This run uses the IHP SG13G2 PDK with a modified .lib file. The gates' delay, capacitance and power values were changed, so the results differ from those of the original IHP SG13G2. The other PDK files (.lef, .gds, wire RC) are unchanged.

`src/rtl/branch_rs.sv`:
```
// Branch reservation station: an age-ordered compacting queue of branch-class
// micro-ops that captures operands from the CDB and issues the oldest ready op
// per cycle onto registered outputs feeding the branch functional unit.
module branch_rs #(
  parameter  int XLEN     = 32,
  parameter  int ROB_SIZE = 256,
  parameter  int RS_DEPTH = 4,
  localparam int TAGW     = $clog2(ROB_SIZE),
  localparam int CW       = $clog2(RS_DEPTH) + 1
) (
  input  logic            clk,
  input  logic            rst,
  input  logic            disp_valid,
  output logic            disp_ready,
  input  logic [4:0]      disp_opcode,
  input  logic [2:0]      disp_branch_type,
  input  logic [XLEN-1:0] disp_pc,
  input  logic [XLEN-1:0] disp_offset,
  input  logic [TAGW-1:0] disp_rob_entry,
  input  logic            disp_src1_rdy,
  input  logic [XLEN-1:0] disp_src1_val,
  input  logic [TAGW-1:0] disp_src1_tag,
  input  logic            disp_src2_rdy,
  input  logic [XLEN-1:0] disp_src2_val,
  input  logic [TAGW-1:0] disp_src2_tag,
  input  logic            cdb_valid,
  input  logic [TAGW-1:0] cdb_tag,
  input  logic [XLEN-1:0] cdb_data,
  input  logic            flush,
  output logic            issue_valid,
  output logic [4:0]      issue_opcode,
  output logic [2:0]      issue_branch_type,
  output logic [XLEN-1:0] issue_rs1,
  output logic [XLEN-1:0] issue_rs2,
  output logic [XLEN-1:0] issue_pc,
  output logic [XLEN-1:0] issue_offset,
  output logic [TAGW-1:0] issue_rob_entry,
  output logic [CW-1:0]   occupancy
);

  localparam int IW = $clog2(RS_DEPTH);

  typedef struct packed {
    logic [4:0]      opcode;
    logic [2:0]      btype;
    logic [XLEN-1:0] pc;
    logic [XLEN-1:0] off;
    logic [TAGW-1:0] rob;
    logic            s1_rdy;
    logic [XLEN-1:0] s1_val;
    logic [TAGW-1:0] s1_tag;
    logic            s2_rdy;
    logic [XLEN-1:0] s2_val;
    logic [TAGW-1:0] s2_tag;
  } entry_t;

  entry_t              ent_reg  [RS_DEPTH];
  entry_t              woken    [RS_DEPTH];
  entry_t              ent_next [RS_DEPTH];
  entry_t              disp_ent;
  logic [CW-1:0]       count_reg;
  logic [CW-1:0]       count_next;
  logic [CW-1:0]       tail;
  logic [RS_DEPTH-1:0] eligible;
  logic [IW-1:0]       sel;
  logic                issue_now;
  logic                accept;

  // Full-stall is decided from the registered count only; a same-cycle issue
  // does not free a slot for dispatch.
  assign disp_ready = (count_reg < CW'(RS_DEPTH));
  assign accept     = disp_valid && disp_ready && !flush;
  assign occupancy  = count_reg;
  assign tail       = count_reg - CW'(issue_now);
  assign count_next = count_reg + CW'(accept) - CW'(issue_now);

  generate
    for (genvar gi = 0; gi < RS_DEPTH; gi++) begin : g_entry
      // Eligibility uses registered ready bits, so a wakeup this cycle only
      // makes the entry selectable next cycle.
      assign eligible[gi] = (CW'(gi) < count_reg) && ent_reg[gi].s1_rdy && ent_reg[gi].s2_rdy;

      // Capture CDB data into any pending source whose tag matches.
      always_comb begin
        woken[gi] = ent_reg[gi];
        if (cdb_valid && !ent_reg[gi].s1_rdy && (ent_reg[gi].s1_tag == cdb_tag)) begin
          woken[gi].s1_rdy = 1'b1;
          woken[gi].s1_val = cdb_data;
        end
        if (cdb_valid && !ent_reg[gi].s2_rdy && (ent_reg[gi].s2_tag == cdb_tag)) begin
          woken[gi].s2_rdy = 1'b1;
          woken[gi].s2_val = cdb_data;
        end
      end

      // Shift down above the issued slot, then overlay the new op at the tail.
      if (gi < RS_DEPTH - 1) begin : g_shift
        always_comb begin
          ent_next[gi] = woken[gi];
          if (issue_now && (IW'(gi) >= sel)) ent_next[gi] = woken[gi+1];
          if (accept && (CW'(gi) == tail)) ent_next[gi] = disp_ent;
        end
      end else begin : g_top
        always_comb begin
          ent_next[gi] = woken[gi];
          if (accept && (CW'(gi) == tail)) ent_next[gi] = disp_ent;
        end
      end
    end
  endgenerate

  // Oldest-first select: lowest eligible index wins.
  always_comb begin
    issue_now = 1'b0;
    sel       = '0;
    for (int i = RS_DEPTH - 1; i >= 0; i--) begin
      if (eligible[i]) begin
        issue_now = 1'b1;
        sel       = IW'(i);
      end
    end
  end

  // Build the incoming entry, bypassing a same-cycle CDB broadcast into pending sources.
  always_comb begin
    disp_ent        = '0;
    disp_ent.opcode = disp_opcode;
    disp_ent.btype  = disp_branch_type;
    disp_ent.pc     = disp_pc;
    disp_ent.off    = disp_offset;
    disp_ent.rob    = disp_rob_entry;
    disp_ent.s1_tag = disp_src1_tag;
    disp_ent.s2_tag = disp_src2_tag;
    disp_ent.s1_rdy = disp_src1_rdy || (cdb_valid && (cdb_tag == disp_src1_tag));
    disp_ent.s1_val = disp_src1_rdy ? disp_src1_val : cdb_data;
    disp_ent.s2_rdy = disp_src2_rdy || (cdb_valid && (cdb_tag == disp_src2_tag));
    disp_ent.s2_val = disp_src2_rdy ? disp_src2_val : cdb_data;
  end

  // Entry payload storage; validity is implied by count_reg.
  always_ff @(posedge clk) begin
    for (int i = 0; i < RS_DEPTH; i++) begin
      ent_reg[i] <= ent_next[i];
    end
  end

  // Count and issue output registers; reset clears everything, flush drops state.
  always_ff @(posedge clk) begin
    if (rst) begin
      count_reg         <= '0;
      issue_valid       <= 1'b0;
      issue_opcode      <= '0;
      issue_branch_type <= '0;
      issue_rs1         <= '0;
      issue_rs2         <= '0;
      issue_pc          <= '0;
      issue_offset      <= '0;
      issue_rob_entry   <= '0;
    end else if (flush) begin
      count_reg   <= '0;
      issue_valid <= 1'b0;
    end else begin
      count_reg   <= count_next;
      issue_valid <= issue_now;
      if (issue_now) begin
        issue_opcode      <= ent_reg[sel].opcode;
        issue_branch_type <= ent_reg[sel].btype;
        issue_rs1         <= ent_reg[sel].s1_val;
        issue_rs2         <= ent_reg[sel].s2_val;
        issue_pc          <= ent_reg[sel].pc;
        issue_offset      <= ent_reg[sel].off;
        issue_rob_entry   <= ent_reg[sel].rob;
      end
    end
  end

endmodule

```
`config.mk`:
```
export PLATFORM = ihp-sg13g2
export DESIGN_NAME = branch_rs
export DESIGN_NICKNAME = d
export VERILOG_FILES = /design/src/rtl/branch_rs.sv
export SDC_FILE = /design/constraint.sdc
export NUM_CORES = 2
export LEC_CHECK = 0
export BUFFER_PORTS_ARGS = -buffer_cell sg13g2_buf_2
export CAP_MARGIN = 10
export CORE_UTILIZATION = 35
export DETAILED_ROUTE_END_ITERATION = 6
export LIB_FILES = /design/modified/sg13g2_stdcell_typ_1p20V_25C.lib
export MAX_ROUTING_LAYER = Metal4
export PLACE_DENSITY_LB_ADDON = 0.15
export SLEW_MARGIN = 20
export SYNTH_ARGS = -nofsm -noshare
export SYNTH_HDL_FRONTEND = slang
export SYNTH_SLANG_ARGS = --single-unit
export TNS_END_PERCENT = 30
```
`constraint.sdc`:
```
create_clock -name clk -period 2.6 [get_ports clk]
set_input_delay 0.26 -clock clk [delete_from_list [all_inputs] [get_ports clk]]
set_output_delay 0.26 -clock clk [all_outputs]
set_load 0.05 [all_outputs]
```
`ihp-sg13g2_excerpts/config.mk`:
```
# Excerpt of ihp-sg13g2/config.mk
# A value set with ?= is a default, which the design's own settings replace.
export DONT_USE_CELLS += \
sg13g2_lgcp_1 \
sg13g2_sighold \
sg13g2_slgcp_1 \
sg13g2_dfrbp_2
export IO_PLACER_V ?= Metal2
export IO_PLACER_H ?= Metal3
export CORE_MARGIN ?= 17.5
export PLACE_DENSITY ?= 0.65
export MIN_ROUTING_LAYER    ?= Metal2
export MAX_ROUTING_LAYER    ?= Metal5
```
`ihp-sg13g2_excerpts/tech.lef`:
```
# Excerpt of ihp-sg13g2/lef/sg13g2_tech.lef
LAYER Metal2
  TYPE ROUTING ;
  DIRECTION VERTICAL ;
  PITCH 0.48 ;
  WIDTH 0.20 ;
END Metal2
LAYER Metal3
  TYPE ROUTING ;
  DIRECTION HORIZONTAL ;
  PITCH 0.42 ;
  WIDTH 0.20 ;
END Metal3
LAYER Metal4
  TYPE ROUTING ;
  DIRECTION VERTICAL ;
  PITCH 0.48 ;
  WIDTH 0.20 ;
END Metal4
LAYER Metal5
  TYPE ROUTING ;
  DIRECTION HORIZONTAL ;
  PITCH 0.42 ;
  WIDTH 0.20 ;
END Metal5
# Excerpt of ihp-sg13g2/lef/sg13g2_stdcell.lef
SITE CoreSite
  CLASS CORE ;
  SIZE 0.48 BY 3.78 ;
END CoreSite
```
`ihp-sg13g2_excerpts/setRC.tcl`:
```
# Excerpt of ihp-sg13g2/setRC.tcl
# kohm/um and pF/um, for estimates until the routed wires are extracted.
set_layer_rc -layer Metal2 -resistance 2.53519E-03 -capacitance 1.69121E-04
set_layer_rc -layer Metal3 -resistance 1.54329E-03 -capacitance 1.82832E-04
set_layer_rc -layer Metal4 -resistance 6.31424E-04 -capacitance 1.66454E-04
set_layer_rc -layer Metal5 -resistance 6.84051E-04 -capacitance 8.57431E-05
set_wire_rc -signal -resistance 2.07259E-03 -capacitance 1.73072E-04
set_wire_rc -clock -resistance 2.48603E-03 -capacitance 1.44812E-04
```
`ihp-sg13g2_excerpts/modified/cells.lib`:
```
/* modified .lib (not the original values) */
/* Excerpt of the modified library that the flow read. Cells: for some kinds of gate, the type with
   the most instances after synthesis. Some cells of the worst setup path after synthesis are
   included. Some of that path's arcs have their delay table, with only the index points near the
   path's slews and loads. Of an arc's conditions, only those that set its delay on the path are
   kept. Further tables are examples, with their first few index points only. Other cells,
   attributes and tables are omitted. */
/* /design/modified/sg13g2_stdcell_typ_1p20V_25C.lib (modified) */
library (sg13g2_stdcell_typ_1p20V_25C) {
  delay_model : table_lookup;
  capacitive_load_unit (1,pf);
  leakage_power_unit : "1pW";
  time_unit : "1ns";
  voltage_unit : "1V";
  nom_voltage : 1.2;
  power_lut_template (POWER_7x7ds1) {
    variable_1 : input_transition_time;
    variable_2 : total_output_net_capacitance;
  }
  lu_table_template (TIMING_DELAY_7x7ds1) {
    variable_1 : input_net_transition;
    variable_2 : total_output_net_capacitance;
  }
  power_lut_template (passive_POWER_7x1ds1) {
    variable_1 : input_transition_time;
  }
  cell (sg13g2_a221oi_1) {
    area : 14.5152;
    pin (Y) {
      direction : "output";
      function : "!((A1*A2)+(B1*B2)+C1)";
      timing () {
        related_pin : "A2";
        timing_sense : negative_unate;
        timing_type : combinational;
        when : "(A1 * B1 * !B2 * !C1)";
        cell_rise (TIMING_DELAY_7x7ds1) {
          index_1 ("0.0186, 0.0966");
          index_2 ("0.001, 0.0234, 0.039");
          values ( \
            "0.0818485, 0.219613, 0.314301", \
            "0.102733, 0.241364, 0.336196" \
          );
        }
      }
    }
    pin (A1) {
      direction : "input";
      capacitance : 0.00228424;
      rise_capacitance : 0.00226476;
      fall_capacitance : 0.00230372;
    }
    pin (A2) {
      direction : "input";
      capacitance : 0.0023119;
      rise_capacitance : 0.00234909;
      fall_capacitance : 0.00227473;
    }
    pin (B1) {
      direction : "input";
      capacitance : 0.00225189;
      rise_capacitance : 0.00224548;
      fall_capacitance : 0.00225829;
    }
    pin (B2) {
      direction : "input";
      capacitance : 0.00232585;
      rise_capacitance : 0.00237564;
      fall_capacitance : 0.00227607;
    }
    pin (C1) {
      direction : "input";
      capacitance : 0.00219904;
      rise_capacitance : 0.00225869;
      fall_capacitance : 0.00213939;
    }
  }
  cell (sg13g2_a22oi_1) {
    area : 10.8486;
    cell_leakage_power : 73.5985;
    pin (Y) {
      direction : "output";
      function : "!((A1*A2)+(B1*B2))";
    }
    pin (A1) {
      direction : "input";
      capacitance : 0.00238978;
      rise_capacitance : 0.00237204;
      fall_capacitance : 0.00240752;
    }
    pin (A2) {
      direction : "input";
      capacitance : 0.00238368;
      rise_capacitance : 0.00242324;
      fall_capacitance : 0.00234413;
    }
    pin (B1) {
      direction : "input";
      capacitance : 0.00233916;
      rise_capacitance : 0.00244479;
      fall_capacitance : 0.00223354;
    }
    pin (B2) {
      direction : "input";
      capacitance : 0.00232185;
      rise_capacitance : 0.00237067;
      fall_capacitance : 0.00227304;
    }
  }
  cell (sg13g2_and2_1) {
    area : 9.072;
    cell_leakage_power : 99.0792;
    pin (X) {
      direction : "output";
      function : "(A*B)";
      timing () {
        related_pin : "A";
        timing_sense : positive_unate;
        timing_type : combinational;
        cell_rise (TIMING_DELAY_7x7ds1) {
          index_1 ("0.0186, 0.0966, 0.174");
          index_2 ("0.001, 0.0234");
          values ( \
            "0.0404415, 0.0824", \
            "0.0600772, 0.102629", \
            "0.0729627, 0.116019" \
          );
        }
      }
    }
    pin (A) {
      direction : "input";
      capacitance : 0.00261884;
      rise_capacitance : 0.0026207;
      fall_capacitance : 0.00261696;
    }
    pin (B) {
      direction : "input";
      capacitance : 0.0026122;
      rise_capacitance : 0.00266718;
      fall_capacitance : 0.00255722;
    }
  }
  cell (sg13g2_buf_1) {
    area : 7.2576;
    cell_leakage_power : 82.7377;
    pin (X) {
      direction : "output";
      function : "A";
    }
    pin (A) {
      direction : "input";
      capacitance : 0.00205968;
      rise_capacitance : 0.00208638;
      fall_capacitance : 0.00203299;
    }
  }
  cell (sg13g2_buf_4) {
    area : 14.5152;
    pin (X) {
      direction : "output";
      function : "A";
      timing () {
        related_pin : "A";
        timing_sense : positive_unate;
        timing_type : combinational;
        cell_fall (TIMING_DELAY_7x7ds1) {
          index_1 ("0.0186, 0.0966, 0.174");
          index_2 ("0.001, 0.0936, 0.156");
          values ( \
            "0.0624446, 0.126646, 0.162059", \
            "0.0998451, 0.165055, 0.200625", \
            "0.124525, 0.191821, 0.227359" \
          );
        }
      }
    }
    pin (A) {
      direction : "input";
      capacitance : 0.00336896;
      rise_capacitance : 0.00351187;
      fall_capacitance : 0.00322605;
    }
  }
  cell (sg13g2_dfrbpq_1) {
    area : 48.9888;
    cell_leakage_power : 306.31;
    pin (Q) {
      direction : "output";
      function : "IQ";
      timing () {
        related_pin : "CLK";
        timing_sense : non_unate;
        timing_type : rising_edge;
        cell_fall (TIMING_DELAY_7x7ds1) {
          index_1 ("0.0186, 0.0966");
          index_2 ("0.0234, 0.039, 0.0648, 0.108");
          values ( \
            "0.219574, 0.255918, 0.315902, 0.416276", \
            "0.259196, 0.295683, 0.355636, 0.455851" \
          );
        }
      }
    }
    pin (CLK) {
      direction : "input";
      capacitance : 0.00282507;
      rise_capacitance : 0.00302874;
      fall_capacitance : 0.00258746;
      internal_power () {
        rise_power (passive_POWER_7x1ds1) {
          index_1 ("0.0186, 0.0966");
          values ( \
            "0.0129248, 0.0124728" \
          );
        }
      }
    }
    pin (D) {
      direction : "input";
      capacitance : 0.00144801;
      rise_capacitance : 0.00143772;
      fall_capacitance : 0.00145831;
    }
    pin (RESET_B) {
      direction : "input";
      capacitance : 0.00518839;
      rise_capacitance : 0.00519852;
      fall_capacitance : 0.00517995;
    }
    ff (IQ,IQN) {
      clear : "RESET_B'";
      clocked_on : "CLK";
      next_state : "D";
    }
  }
  cell (sg13g2_inv_1) {
    area : 5.4432;
    cell_leakage_power : 40.322;
    pin (Y) {
      direction : "output";
      function : "!(A)";
      timing () {
        related_pin : "A";
        timing_sense : negative_unate;
        timing_type : combinational;
        cell_rise (TIMING_DELAY_7x7ds1) {
          index_1 ("0.0186, 0.0966");
          index_2 ("0.001, 0.0234");
          values ( \
            "0.0205647, 0.0848969", \
            "0.0398334, 0.127379" \
          );
        }
      }
    }
    pin (A) {
      direction : "input";
      capacitance : 0.00206456;
      rise_capacitance : 0.00210182;
      fall_capacitance : 0.00202731;
    }
  }
  cell (sg13g2_mux2_1) {
    area : 18.144;
    cell_leakage_power : 115.779;
    pin (X) {
      direction : "output";
      function : "(!S*A0)+(S*A1)";
      timing () {
        related_pin : "S";
        timing_sense : negative_unate;
        timing_type : combinational;
        when : "(A0 * !A1)";
        cell_fall (TIMING_DELAY_7x7ds1) {
          index_1 ("0.0186, 0.0966");
          index_2 ("0.001, 0.0234");
          values ( \
            "0.163556, 0.241527", \
            "0.202951, 0.280836" \
          );
        }
      }
      internal_power () {
        related_pin : "S";
        rise_power (POWER_7x7ds1) {
          index_1 ("0.0186, 0.0966");
          index_2 ("0.001, 0.0234, 0.039");
          values ( \
            "0.016429, 0.0171178, 0.0171676", \
            "0.0162636, 0.0169176, 0.0170233" \
          );
        }
      }
    }
    pin (A0) {
      direction : "input";
      capacitance : 0.00197419;
      rise_capacitance : 0.00200434;
      fall_capacitance : 0.00194404;
    }
    pin (A1) {
      direction : "input";
      capacitance : 0.00204807;
      rise_capacitance : 0.0020781;
      fall_capacitance : 0.00201805;
    }
    pin (S) {
      direction : "input";
      capacitance : 0.00358572;
      rise_capacitance : 0.00361858;
      fall_capacitance : 0.00355286;
    }
  }
  cell (sg13g2_nand2_1) {
    area : 7.2576;
    cell_leakage_power : 38.9979;
    pin (Y) {
      direction : "output";
      function : "!(A*B)";
      internal_power () {
        related_pin : "B";
        rise_power (POWER_7x7ds1) {
          index_1 ("0.0186, 0.0966");
          index_2 ("0.001, 0.0234");
          values ( \
            "0.00189897, 0.0020426", \
            "0.00175046, 0.00191008" \
          );
        }
      }
    }
    pin (A) {
      direction : "input";
      capacitance : 0.0031168;
      rise_capacitance : 0.00316185;
      fall_capacitance : 0.00307176;
    }
    pin (B) {
      direction : "input";
      capacitance : 0.00321637;
      rise_capacitance : 0.00334371;
      fall_capacitance : 0.00308902;
    }
  }
  cell (sg13g2_nand2_2) {
    area : 10.8864;
    pin (Y) {
      direction : "output";
      function : "!(A*B)";
      timing () {
        related_pin : "A";
        timing_sense : negative_unate;
        timing_type : combinational;
        cell_fall (TIMING_DELAY_7x7ds1) {
          index_1 ("0.0186, 0.0966");
          index_2 ("0.001, 0.0468");
          values ( \
            "0.027759, 0.128487", \
            "0.0486642, 0.169885" \
          );
        }
      }
    }
    pin (A) {
      direction : "input";
      capacitance : 0.00603895;
      rise_capacitance : 0.00613896;
      fall_capacitance : 0.00593895;
    }
    pin (B) {
      direction : "input";
      capacitance : 0.00617018;
      rise_capacitance : 0.00642849;
      fall_capacitance : 0.00591187;
    }
  }
  cell (sg13g2_nor3_1) {
    area : 9.072;
    cell_leakage_power : 85.5757;
    pin (Y) {
      direction : "output";
      function : "!(A+B+C)";
      timing () {
        related_pin : "A";
        timing_sense : negative_unate;
        timing_type : combinational;
        cell_rise (TIMING_DELAY_7x7ds1) {
          index_1 ("0.0186, 0.0966");
          index_2 ("0.001, 0.0234");
          values ( \
            "0.0675546, 0.24253", \
            "0.0900592, 0.266626" \
          );
        }
      }
    }
    pin (A) {
      direction : "input";
      capacitance : 0.00216791;
      rise_capacitance : 0.00213849;
      fall_capacitance : 0.00219731;
    }
    pin (B) {
      direction : "input";
      capacitance : 0.00217603;
      rise_capacitance : 0.00216911;
      fall_capacitance : 0.00218295;
    }
    pin (C) {
      direction : "input";
      capacitance : 0.00208711;
      rise_capacitance : 0.00214285;
      fall_capacitance : 0.00203136;
    }
  }
  cell (sg13g2_o21ai_1) {
    area : 9.072;
    cell_leakage_power : 129.173;
    pin (Y) {
      direction : "output";
      function : "!((A1+A2)*B1)";
      timing () {
        related_pin : "A1";
        timing_sense : negative_unate;
        timing_type : combinational;
        cell_rise (TIMING_DELAY_7x7ds1) {
          index_1 ("0.0186, 0.0966, 0.174");
          index_2 ("0.001, 0.0234, 0.039");
          values ( \
            "0.0601573, 0.201264, 0.297886", \
            "0.0858135, 0.230429, 0.327305", \
            "0.102496, 0.255389, 0.352619" \
          );
        }
      }
    }
    pin (A1) {
      direction : "input";
      capacitance : 0.00300068;
      rise_capacitance : 0.00308312;
      fall_capacitance : 0.00291824;
    }
    pin (A2) {
      direction : "input";
      capacitance : 0.00297313;
      rise_capacitance : 0.00313951;
      fall_capacitance : 0.00280676;
    }
    pin (B1) {
      direction : "input";
      capacitance : 0.00285657;
      rise_capacitance : 0.00293666;
      fall_capacitance : 0.00277648;
    }
  }
  cell (sg13g2_or2_1) {
    area : 9.072;
    cell_leakage_power : 85.0223;
    pin (X) {
      direction : "output";
      function : "(A+B)";
    }
    pin (A) {
      direction : "input";
      capacitance : 0.00232062;
      rise_capacitance : 0.00231174;
      fall_capacitance : 0.0023295;
    }
    pin (B) {
      direction : "input";
      capacitance : 0.00215929;
      rise_capacitance : 0.00220802;
      fall_capacitance : 0.00211055;
    }
  }
  cell (sg13g2_or3_1) {
    area : 12.7008;
    pin (X) {
      direction : "output";
      function : "(A+B+C)";
      timing () {
        related_pin : "A";
        timing_sense : positive_unate;
        timing_type : combinational;
        cell_fall (TIMING_DELAY_7x7ds1) {
          index_1 ("0.0186, 0.0966");
          index_2 ("0.001, 0.0234, 0.039");
          values ( \
            "0.155569, 0.243254, 0.287565", \
            "0.187168, 0.275034, 0.319763" \
          );
        }
      }
    }
    pin (A) {
      direction : "input";
      capacitance : 0.00243858;
      rise_capacitance : 0.00244852;
      fall_capacitance : 0.00242864;
    }
    pin (B) {
      direction : "input";
      capacitance : 0.00237597;
      rise_capacitance : 0.00241052;
      fall_capacitance : 0.00234143;
    }
    pin (C) {
      direction : "input";
      capacitance : 0.0022589;
      rise_capacitance : 0.00234943;
      fall_capacitance : 0.00216837;
    }
  }
  cell (sg13g2_tiehi) {
    area : 7.2576;
    cell_leakage_power : 48.1949;
    pin (L_HI) {
      direction : "output";
      function : "1";
    }
  }
  cell (sg13g2_xor2_1) {
    area : 14.5152;
    cell_leakage_power : 86.864;
    pin (X) {
      direction : "output";
      function : "(A^B)";
      timing () {
        related_pin : "A";
        timing_sense : non_unate;
        timing_type : combinational;
        cell_rise (TIMING_DELAY_7x7ds1) {
          index_1 ("0.0186, 0.0966, 0.174");
          index_2 ("0.001, 0.0234, 0.039");
          values ( \
            "0.038172, 0.123934, 0.182671", \
            "0.0567707, 0.145449, 0.204378", \
            "0.0681525, 0.16356, 0.222982" \
          );
        }
      }
    }
    pin (A) {
      direction : "input";
      capacitance : 0.00430895;
      rise_capacitance : 0.00436024;
      fall_capacitance : 0.00425766;
    }
    pin (B) {
      direction : "input";
      capacitance : 0.00385171;
      rise_capacitance : 0.00391258;
      fall_capacitance : 0.00379084;
    }
  }
}
```
The following results are with the modified .lib, not the original.
# The excerpt's cells in the synthesized netlist
# synth_cell_usage
cell,n,area_um2
mux2_1,1078,19559.2
dfrbpq_1,796,38995.1
nand2_1,289,2097.4
buf_1,189,1371.7
o21ai_1,186,1687.4
a22oi_1,179,1941.9
a221oi_1,161,2336.9
nor3_1,139,1261.0
inv_1,134,729.4
buf_4,105,1524.1
and2_1,74,671.3
xor2_1,43,624.2
or2_1,5,45.4
or3_1,1,12.7
nand2_2,1,10.9
tiehi,1,7.3
other types (15),888,9507.5
all cells,4269,82383.3

# Worst setup path after synthesis, arc by arc
# Ideal clock, no wire load.
# synth_launch
kind,reg-to-reg
launch_clock_arrival_ns,0.0000
# synth_arcs
cell,pins,edge_in_out,in_slew_ns,fanout,load_pF,cell_delay_ns
dfrbpq_1,CLK->Q,rise->fall,0.0000,2,0.0577,0.2898
buf_8,A->X,fall->fall,0.1898,8,0.0204,0.1358
or3_1,A->X,fall->fall,0.0303,1,0.0032,0.1690
buf_4,A->X,fall->fall,0.0410,3,0.0080,0.0781
a22oi_1,A2->Y,fall->rise,0.0223,1,0.0079,0.0713
buf_8,A->X,rise->rise,0.0728,7,0.0271,0.0924
nand2_2,A->Y,rise->fall,0.0294,4,0.0118,0.0550
mux2_1,S->X,fall->rise,0.0486,1,0.0035,0.1606
buf_4,A->X,rise->rise,0.0405,2,0.0115,0.0912
mux2_1,S->X,rise->fall,0.0300,1,0.0077,0.1925
buf_8,A->X,fall->fall,0.0574,5,0.0503,0.0991
buf_16,A->X,fall->fall,0.0353,10,0.0228,0.0750
a221oi_1,A2->Y,fall->rise,0.0208,1,0.0014,0.0851
# synth_path_end
t_arrival_ns,1.5950
required_ns,2.4643
path_slack_ns,0.8693

The following results are with the modified .lib, not the original.
==> key figures <==
Outcome
  – Status: complete, but fails checks
  – Violated checks: max-fanout violations

STA
  – Min Tclk post-route: between 2000 and 2500 ps
  – Period utilization: around 87%
  – Pins over their fanout limit: 1
  – Setup TNS: 0 ps
  – Final WS setup: about 330 ps
  – Final Slew Violations: 0
  – Final hold viol count: 0
  – RSZ-0062 raised after global routing: false
  – Clk_skew: between 10 and 15 ps
  – Final hold slack: about 120 ps
  – Worst Tran Pin Value: between 600 and 700 ps
  – Slew HR: between 70% and 80%
  – Top achievable clock speed: 441 MHz
  – Final setup fails: 0

Place
  – DP Area: ~91000 um2
  – Post-DP HPWL: 164000 um
  – Dpl ws: between 150 and 200 ps
  – Final GP Congestion: roughly 0.64
  – Inst Count DP: 5537
  – PortBufs: approximately 360

Die
  – # IOs: 356
  – Initial Utilization: between 30% and 40%
  – DIE AREA: about 270000 um2
  – Die Width: about 520 um
  – Die Y: between 500 and 600 um
  – Core ar.: ~230000 um2
  – Tap cells: 0
  – FP Rows: between 100 and 150

Synthesis
  – Compound-Gate Fraction of Synth Area: 9.19%
  – Yosys cell types: 31
  – Post-synthesis simple-gate area fraction: 10.7%
  – Post-synthesis sequential area ratio: between 40% and 50%
  – Yosys synthesis warning count: 1
  – Mux contribution to synthesized area: 23.7%
  – Synthesized area: approximately 82000 um2
  – Xor/xnor share of the synthesized area: roughly 1.4%
  – Average cell area after synthesis: approximately 19 um2
  – Main combinational cell family by area after synthesis: multiplexers
  – Gate Count Post-Synth: between 4000 and 5000
  – Seq cells post-synth: between 700 and 800

Critical path
  – RR Startpoint: occupancy[2]
  – Cells along the critical path: or3_1 > nand2_1 > nand2_2 > nor3_1 > buf_2 > buf_1 > buf_1 > a22oi_1 > nand2_1
  – Crit path required time: between 2000 and 3000 ps
  – Crit end category: register
  – Crit path launch: occupancy[2]
  – Endpoint arrival time on the critical path: about 2500 ps
  – Critical Path Start Type: register
  – CP max stage cell: buf_1
  – FF-to-FF path depth: 9
  – Crit-path max cell delay: approximately 270 ps
  – Flop2flop setup slack: 330 ps
  – R2r endpoint: issue_rs1[15]
  – Buf/Inv on CP: 3
  – Critical path type: reg -> reg
  – Worst Path Max Fanout: 8
  – Top delay family on crit path: simple AND/OR/NAND/NOR gates

Power
  – Clock power frac: between 20% and 30%
  – Psw: about 8.2 mW
  – Sw Share: between 10% and 20%
  – Final total power: between 40 and 50 mW
  – Part of the power in combinational logic: about a fifth
  – Power Density: approximately 500 nW/um2
  – Sequential power share: around 56%
  – Peak supply drop: 0.0124 V
  – LEAKAGE: 7220 nW
  – Int Pwr: between 40 and 50 mW

Drt
  – WL Metal2: just over 100000 um
  – Initial DRT Pass Iterations: 6
  – Detailed Route Iter0 Violations: between 1500 and 2000
  – Via count of the routed design: 34640
  – Antenna-violating nets left: 0
  – Metal4 routed WL: between 4000 and 5000 um
  – DR vias/cell: just over 6
  – Top routing layer in use: Metal4
  – Metal3 wire length: between 100000 and 150000 um
  – DR DRC count: 0
  – DRT Wirelength: 209000 um
  – Average routed wire per standard cell: between 30 and 40 um

GRT
  – GR Overflow Total: 0
  – Vias in the first global route: between 30000 and 40000
  – Total global-route track usage: ~13%
  – Initial antenna violation count: 0
  – First-pass GRT wire length: around 300000 um
  – Pin count of the biggest net entering global routing: 17

Min path
  – Hold path depth: 3
  – Hold path startpoint: disp_src2_val[23]
  – Hold/Removal Path Class: in -> reg
  – Hold Path End: ent_reg[3][31]

Flow run
  – Max-cap viol count: 0

Layout
  – Final Non-Filler Cells: about 5700
  – Area of the multi-input gates: roughly 37000 um2
  – Util after Layout: between 40% and 50%
  – Most frequent cells in the layout: mux2_1, dfrbpq_1, tiehi
  – Layout Cell Area excl Fill: just under 100000 um2
  – Filler Cell Count: around 14000
  – Area occupied by registers: 39000 um2
  – Area grow syn2layout: 17.9%
  – Max reg flops: 648
  – Share of cells above drive strength 1: 10.5%
  – Most common cell after layout, fill and taps aside: mux2_1
  – Nets: about 6000

Clock network
  – CTS max path bufs: 3
  – CTS root buffer: buf_16
  – CTS Sinks: between 700 and 800
  – Clock transition at path regs: 30 ps
  – Number of CTS-inserted buffers: 117
  – Clock Latency Late Sink: ~370 ps
  – H-tree depth: 4
  – CTS tree: done
==> cell type report <==
class	instances	share of cell area, %
sequential	796	40.2
tie	796	5.95
antenna	1	0.00560
clock buffer	131	6.07
inverter	134	0.751
multi-input combinational	2838	38.2
timing repair buffer	985	8.84
==> worst max path at each step <==
stage	end	cells past startpoint
after floorplan	ent_reg[1][20]	12
after global placement	issue_rs1[15]	9
after detailed placement	issue_rs1[15]	9
after CTS	issue_rs1[15]	9
after global routing	issue_rs1[15]	9
final	issue_rs1[15]	9
==> worst register-to-register path, delay by kind of cell (launching register included) <==
family	cells	stage delay (ps)
AO/OA/AOI/OAI	1	230
buffers and inverters	3	740
flip-flops	1	230
AND/OR/NAND/NOR	5	930
==> cell families (layout without fill, tap and decap cells) <==
group / Yosys count / after routing
DFF: 796 / 796
and+or+nand+nor: 989 / 989
buffers and inverters: 634 / 1250
muxes: 1078 / 1078
other: 1 / 797
AOI/OAI and AO/OA: 689 / 689
xor gates and xnor gates: 82 / 82
==> synth_stat cells, drive strengths merged <==
| master | count | area share (%) |
|---|---|---|
| mux2 | 1078 | 24 |
| or3 | 1 | 0.015 |
| nand2 | 290 | 2.6 |
| buf | 500 | 6.7 |
| and2 | 74 | 0.81 |
| nand3b | 66 | 1.0 |
| a21oi | 128 | 1.4 |
| xnor2 | 39 | 0.69 |
| nor2 | 84 | 0.74 |
| or2 | 5 | 0.055 |
| nand2b | 69 | 0.76 |
| xor2 | 43 | 0.76 |
| nor3 | 139 | 1.5 |
| and4 | 4 | 0.070 |
| o21ai | 186 | 2.0 |
| nand4 | 79 | 1.0 |
| a21o | 35 | 0.54 |
| dfrbpq | 796 | 47 |
| nand3 | 72 | 0.79 |
| and3 | 3 | 0.046 |
| nor4 | 44 | 0.58 |
| a221oi | 161 | 2.8 |
| a22oi | 179 | 2.4 |
| inv | 134 | 0.89 |
| nor2b | 59 | 0.65 |
| tiehi | 1 | 0.0088 |
==> power groups by stage <==
stage                     Clock [mW]  Sequential [mW]  Combinational [mW]
after floorplan                    0             26.9                8.79
after global placement             0             27.5                10.1
after detailed placement           0             27.6                10.1
after CTS                       11.1             27.4                10.2
after global routing            11.6             27.8                10.9
final                           11.0             27.4                10.2
==> timing repair <==
action	4_1_cts	5_1_grt
hold buffers	6	6
setup buffers	0	0
endpoints found under the setup margin	0	3
hold endpoints to repair	9	8
resized for setup	0	1
==> layer usage <==
metal,track usage [%],up-vias
Metal5,-,-
Metal3,17.3,657
Metal1,-,17967
Metal4,0.122,0
Metal2,22.2,16016
Note: power is estimated with default switching activity, not from simulation.
